**config.mk**
```make
export PLATFORM = ihp-sg13g2
export DESIGN_NAME = syn_fifo_wr_arbiter
export DESIGN_NICKNAME = d
export VERILOG_FILES = /design/src/rtl/syn_fifo_arb_pkg.sv /design/src/rtl/syn_fifo_wr_arbiter_rr_picker.sv /design/src/rtl/syn_fifo_wr_arbiter.sv
export SDC_FILE = /design/constraint.sdc
export NUM_CORES = 1
export LEC_CHECK = 0
export ABC_AREA = 0
export BUFFER_PORTS_ARGS = -buffer_cell sg13g2_buf_2
export CAP_MARGIN = 15
export CORE_UTILIZATION = 40
export DETAILED_ROUTE_END_ITERATION = 10
export PLACE_DENSITY = 0.74
export SLEW_MARGIN = 40
export SYNTH_ARGS = -nofsm -noshare
export SYNTH_HDL_FRONTEND = slang
export SYNTH_HIERARCHICAL = 1
export SYNTH_SLANG_ARGS = --single-unit
```
**constraint.sdc**
```tcl
create_clock -name clk_wr_i -period 1.18 [get_ports clk_wr_i]
set_clock_uncertainty 0.2 [all_clocks]
set_input_delay 0.236 -clock clk_wr_i [delete_from_list [all_inputs] [get_ports clk_wr_i]]
set_output_delay 0.236 -clock clk_wr_i [all_outputs]
set_load 0.02 [all_outputs]
```
**src/rtl/syn_fifo_arb_pkg.sv**
```systemverilog
// syn_fifo_arb_pkg: shared types and constants for the FIFO write-port arbiter
package syn_fifo_arb_pkg;

    typedef enum logic {
        IDLE  = 1'b0,
        BURST = 1'b1
    } arb_state_t;

    localparam int FULL_STALL_LIMIT = 4;

    function automatic int clog2(input int v);
        int r = 0;
        while ((1 << r) < v) r++;
        return (r < 1) ? 1 : r;
    endfunction

endpackage

```
**src/rtl/syn_fifo_wr_arbiter_rr_picker.sv**
```systemverilog
// rr_picker: combinational round-robin pick of the first set request at or above start
module rr_picker
    import syn_fifo_arb_pkg::*;
#(
    parameter int NUM_REQ = 4
) (
    input  logic [NUM_REQ-1:0]        req,
    input  logic [clog2(NUM_REQ)-1:0] start,
    output logic [NUM_REQ-1:0]        pick,
    output logic                      valid
);

    localparam int IW = clog2(NUM_REQ);

    logic [IW:0]   sum;
    logic [IW-1:0] idx;

    // walk from start upward, wrapping at NUM_REQ, and keep the first hit
    always_comb begin
        pick = '0;
        sum  = '0;
        idx  = '0;
        for (int i = 0; i < NUM_REQ; i++) begin
            sum = {1'b0, start} + (IW+1)'(i);
            idx = IW'((sum >= (IW+1)'(NUM_REQ)) ? sum - (IW+1)'(NUM_REQ) : sum);
            if (pick == '0 && req[idx]) pick[idx] = 1'b1;
        end
    end

    assign valid = |req;

endmodule

```
**src/rtl/syn_fifo_wr_arbiter.sv**
```systemverilog
// syn_fifo_wr_arbiter: burst-based round-robin sharing of the FIFO write port
module syn_fifo_wr_arbiter
    import syn_fifo_arb_pkg::*;
#(
    parameter int NUM_REQ    = 4,
    parameter int DATA_WIDTH = 18,
    parameter int MAX_BURST  = 8
) (
    input  logic                          rst_n_i,
    input  logic                          clk_wr_i,
    input  logic [NUM_REQ-1:0]            req_valid_i,
    input  logic [NUM_REQ*DATA_WIDTH-1:0] req_data_i,
    output logic [NUM_REQ-1:0]            req_ready_o,
    input  logic                          fifo_full_i,
    output logic                          fifo_wr_o,
    output logic [DATA_WIDTH-1:0]         fifo_data_o,
    output logic [NUM_REQ-1:0]            grant_o,
    output logic                          busy_o,
    output logic [15:0]                   word_cnt_o
);

    localparam int IW = clog2(NUM_REQ);
    localparam int BW = $clog2(MAX_BURST + 1);
    localparam int SW = clog2(FULL_STALL_LIMIT);

    arb_state_t         state;
    logic [NUM_REQ-1:0] grant;
    logic [NUM_REQ-1:0] pick;
    logic               pick_valid;
    logic [IW-1:0]      rr_ptr;
    logic [IW-1:0]      owner;
    logic [IW-1:0]      next_ptr;
    logic [BW-1:0]      burst_cnt;
    logic [SW-1:0]      stall_cnt;
    logic [15:0]        word_cnt;
    logic               accept;
    logic               owner_valid;
    logic               last_word;
    logic               stall_out;
    logic               leave;

    rr_picker #(.NUM_REQ(NUM_REQ)) u_picker (
        .req   (req_valid_i),
        .start (rr_ptr),
        .pick  (pick),
        .valid (pick_valid)
    );

    // owner index and data mux; grant is zero outside BURST so data is zero there
    always_comb begin
        owner       = '0;
        fifo_data_o = '0;
        for (int k = 0; k < NUM_REQ; k++) begin
            if (grant[k]) begin
                owner       = IW'(k);
                fifo_data_o = req_data_i[k*DATA_WIDTH +: DATA_WIDTH];
            end
        end
    end

    assign req_ready_o = grant & {NUM_REQ{~fifo_full_i}};
    assign accept      = |(req_valid_i & req_ready_o);
    assign fifo_wr_o   = accept;
    assign owner_valid = |(req_valid_i & grant);
    assign last_word   = accept && (burst_cnt == BW'(MAX_BURST - 1));
    assign stall_out   = fifo_full_i && (stall_cnt == SW'(FULL_STALL_LIMIT - 1));
    assign leave       = last_word || !owner_valid || stall_out;
    assign next_ptr    = (owner == IW'(NUM_REQ - 1)) ? '0 : owner + 1'b1;
    assign grant_o     = grant;
    assign busy_o      = (state == BURST);
    assign word_cnt_o  = word_cnt;

    // arbitration FSM: grant from IDLE, release on burst end, owner drop or blocked FIFO
    always_ff @(posedge clk_wr_i or negedge rst_n_i) begin
        if (!rst_n_i) begin
            state     <= IDLE;
            grant     <= '0;
            rr_ptr    <= '0;
            burst_cnt <= '0;
            stall_cnt <= '0;
        end else if (state == IDLE) begin
            if (pick_valid && !fifo_full_i) begin
                state     <= BURST;
                grant     <= pick;
                burst_cnt <= '0;
                stall_cnt <= '0;
            end
        end else if (leave) begin
            state  <= IDLE;
            grant  <= '0;
            rr_ptr <= next_ptr;
        end else begin
            burst_cnt <= burst_cnt + BW'(accept);
            stall_cnt <= fifo_full_i ? stall_cnt + 1'b1 : '0;
        end
    end

    // running count of words written into the FIFO
    always_ff @(posedge clk_wr_i or negedge rst_n_i) begin
        if (!rst_n_i) word_cnt <= '0;
        else if (fifo_wr_o) word_cnt <= word_cnt + 1'b1;
    end

endmodule

```
==> impl_metrics.py <==
metrics = {
    "critical_path": {
        "max_stage_delay_ps": 190,
        "critical_path_class": "reg2out",
        "arrival_ps": 1130,
        "critPathCaptureType": "output port",
        "critPathRequiredTime_ps": 740,
        "worst-path-buf-inv": 3,
        "worstPathMaxFanout": 7,
        "crit_family": "buffers and inverters",
        "worst_path_max_delay_cell": "sg13g2_dfrbpq_2",
        "worst_path_most_repeated_cell": "sg13g2_buf_8",
        "crit_chain": "nor2b_2, buf_8, buf_16, a22oi_1, o21ai_1, mux2_2, buf_8",
        "critical_path.startpoint_type": "register",
    },
    "synthesis": {
        "ys_flop_type": "sg13g2_dfrbpq_1",
        "post_synthesis_cells": 246,
        "synth.yosys.seq_area_share": 0.386,
        "synth.ff_latch_count": 29,
        "synthesis.nets": 325,
        "synthesis.area_um2": 3680,
        "post_synth_num_cell_types": 28,
        "synth.avg_cell_area_um2": 15.0,
        "yosys_warnings": 4,
    },
    "placement": {
        "gpl.final_weighted_congestion": 0.606,
        "preCtsSetupSlack_ps": -148,
        "dp.cells": 419,
        "hpwl_mm": 8.93,
        "placement.io_buffers": 122,
        "detailed_place.area_um2": 5380,
    },
    "run_status": {
        "run_status": "finished with violations",
        "failed_checks": "negative setup slack",
    },
    "detailed_routing": {
        "antenna_violating_nets_post_route": 0,
        "detail_route.iter0.violations": 175,
        "post_drt_via_cell_ratio": 5.83,
        "remaining_drc_errors": 0,
        "vias": 2658,
        "route.detailed.wl_per_inst_um": 27.4,
        "drt_wl_total_mm": 12.5,
        "detailedRoute.firstPassIterationCount": 4,
    },
    "floorplanning": {
        "core-area_um2": 9030,
        "start_util": 0.408,
        "n_tap_cell": 0,
        "placementRows": 25,
        "fp.dieH_um": 131,
        "die_area_um2": 17100,
        "ios": 123,
        "die_width_um": 131,
    },
    "timing": {
        "unrepaired_setup_endpoints_after_global_routing": "yes",
        "shortest_clock_period_the_worst_path_allows_after_layout_ps": 1570,
        "timing.final.hold_violations": 0,
        "max_clock_freq_mhz": 637,
        "timing_worst_slew_pin_value_ps": 185,
        "timing.final.max_slew_violations": 0,
        "timing.max_slew.rel_slack": 0.926,
        "final.period_utilization": 1.33,
        "finalWorstSetupSlack_ps": -389,
        "pins_over_their_fanout_limit": 0,
        "setup_viol": 52,
    },
    "grt": {
        "grt-ovfl-total": 0,
        "via_count_of_the_first_global_routing_pass": 2444,
        "grt_usage": 0.0898,
        "grt_max_degree": 9,
        "grt_antenna_before_repair": 0,
        "grt_pass1_wl_mm": 17.2,
    },
    "layout": {
        "antenna_cells": 0,
        "area.sequential_um2": 1440,
        "synthToLayoutAreaGrowth_pct": 73.9,
        "layout_common_cells": "sg13g2_buf_2, sg13g2_buf_1, sg13g2_buf_8, sg13g2_nand2_1, sg13g2_o21ai_1",
        "multiInputGateArea_um2": 2150,
        "nets": 530,
        "postLayoutCoreUtil": 0.709,
        "most_common_cell_after_layout_fill_and_taps_aside": "sg13g2_buf_2",
        "fin_cells": 456,
        "num-fill-cells": 390,
        "fraction_of_layout_cells_with_a_size_suffix_above_1": 0.463,
        "layout.cell_area.non_filler_um2": 6400,
    },
    "clock_tree": {
        "maximum_buffer_depth_of_the_clock_tree": 2,
        "clock-root-buffer": "sg13g2_buf_4",
        "clk_transition_reported_paths_ps": 40,
        "post_cts_hold_buffer_count": 0,
        "tritoncts": "done",
        "cts_sinks": 29,
        "h_tree_depth_reported_by_cts": 3,
        "clock_latency_ps": 220,
        "cts-buffers-inserted": 9,
    },
    "power": {
        "power.density_nw_per_um2": 936,
        "largest_voltage_drop_on_the_vdd_net_v": 0.00954,
        "post-layout-total-power_mw": 5.99,
        "leakage_nw": 239,
    },
    "min_path": {
        "timing.hold.worst.class": "in2async",
    },
    "flow_run": {
        "drv_cap": 0,
    },
}
## registers in the layout, summed over array words and instances, names as in the netlist
register / flops
grant_o: 4
busy_o: 1
stall_cnt: 2
burst_cnt: 4
word_cnt_o: 16
rr_ptr: 2
## per-layer routing
metal	global-route usage	wire length [um]
Metal5	0	0
Metal2	0.252	7130
Metal3	0.124	4570
Metal4	0.000276	767
## power by group
part / switching (mW) / internal, mW
clock: 0.267 / 0.324
combinational: 1.52 / 2.09
sequential: 0.112 / 1.67
## through the flow
stage | TNS (ps) | hold WS (ps)
after global routing | -15060 | 39.1
after global placement | -3290 | 56.5
after CTS | -7160 | 49.6
after floorplan | -841 | 45.7
final | -12450 | 50.4
after detailed placement | -3890 | 64.4
## timing repair
action                     in CTS  in global routing
cloned                          0                  0
setup buffers                  13                 10
gates resized for setup        47                 30
setup endpoints to repair      41                 56
pin swaps                      27                 25
## cells by family (layout without fill, tap and decap cells)
family / Yosys count / count (layout) / share of synthesized area
XOR/XNOR: 16 / 16 / 0.0631
AND/OR/NAND/NOR: 87 / 87 / 0.207
multiplexers: 22 / 22 / 0.108
buffers and inverters: 24 / 234 / 0.0488
AO/OA/AOI/OAI: 68 / 68 / 0.187
flip-flops: 29 / 29 / 0.386
## cells in the mapped netlist (3+ instances only)
| cell type | count | share of area |
|---|---|---|
| sg13g2_xnor2_1 | 15 | 0.059 |
| sg13g2_a22oi_1 | 22 | 0.065 |
| sg13g2_nand2_1 | 38 | 0.075 |
| sg13g2_nor2_1 | 8 | 0.016 |
| sg13g2_nand2b_1 | 3 | 0.0074 |
| sg13g2_and2_1 | 5 | 0.012 |
| sg13g2_buf_1 | 9 | 0.018 |
| sg13g2_a221oi_1 | 3 | 0.012 |
| sg13g2_nand3b_1 | 3 | 0.010 |
| sg13g2_nand3_1 | 8 | 0.020 |
| sg13g2_nand4_1 | 8 | 0.024 |
| sg13g2_dfrbpq_1 | 29 | 0.39 |
| sg13g2_a21oi_1 | 10 | 0.025 |
| sg13g2_o21ai_1 | 29 | 0.071 |
| sg13g2_a21o_1 | 3 | 0.010 |
| sg13g2_buf_2 | 3 | 0.0074 |
| sg13g2_and3_1 | 4 | 0.014 |
| sg13g2_nor2b_1 | 3 | 0.0074 |
| sg13g2_inv_1 | 9 | 0.013 |
| sg13g2_mux2_1 | 22 | 0.11 |
## path summary, 6_finish.rpt
kind	startpoint	to	slack, ps	depth (start not counted)
setup / recovery	grant_o[0]$_DFFE_PN0P_	fifo_data_o[5]	-390	7
hold / removal	rst_n_i	word_cnt_o[8]$_DFFE_PN0P_	50	1
setup reg to reg	grant_o[0]$_DFFE_PN0P_	grant_o[1]$_DFFE_PN0P_	-260	8
hold reg to reg	word_cnt_o[15]$_DFFE_PN0P_	word_cnt_o[15]$_DFFE_PN0P_	80	1
max in group asynchronous	rst_n_i	busy_o$_DFF_PN0_	470	2
min in group clk_wr_i	word_cnt_o[15]$_DFFE_PN0P_	word_cnt_o[15]$_DFFE_PN0P_	80	1
## final cells by class
class | count | area share
clock buffers | 13 | 0.0249
inverters | 11 | 0.0122
repair buffers | 207 | 0.401
multi-input cells | 193 | 0.335
clock inverters | 3 | 0.00255
flip-flops and latches | 29 | 0.224
(Power assumes the default switching activity.)
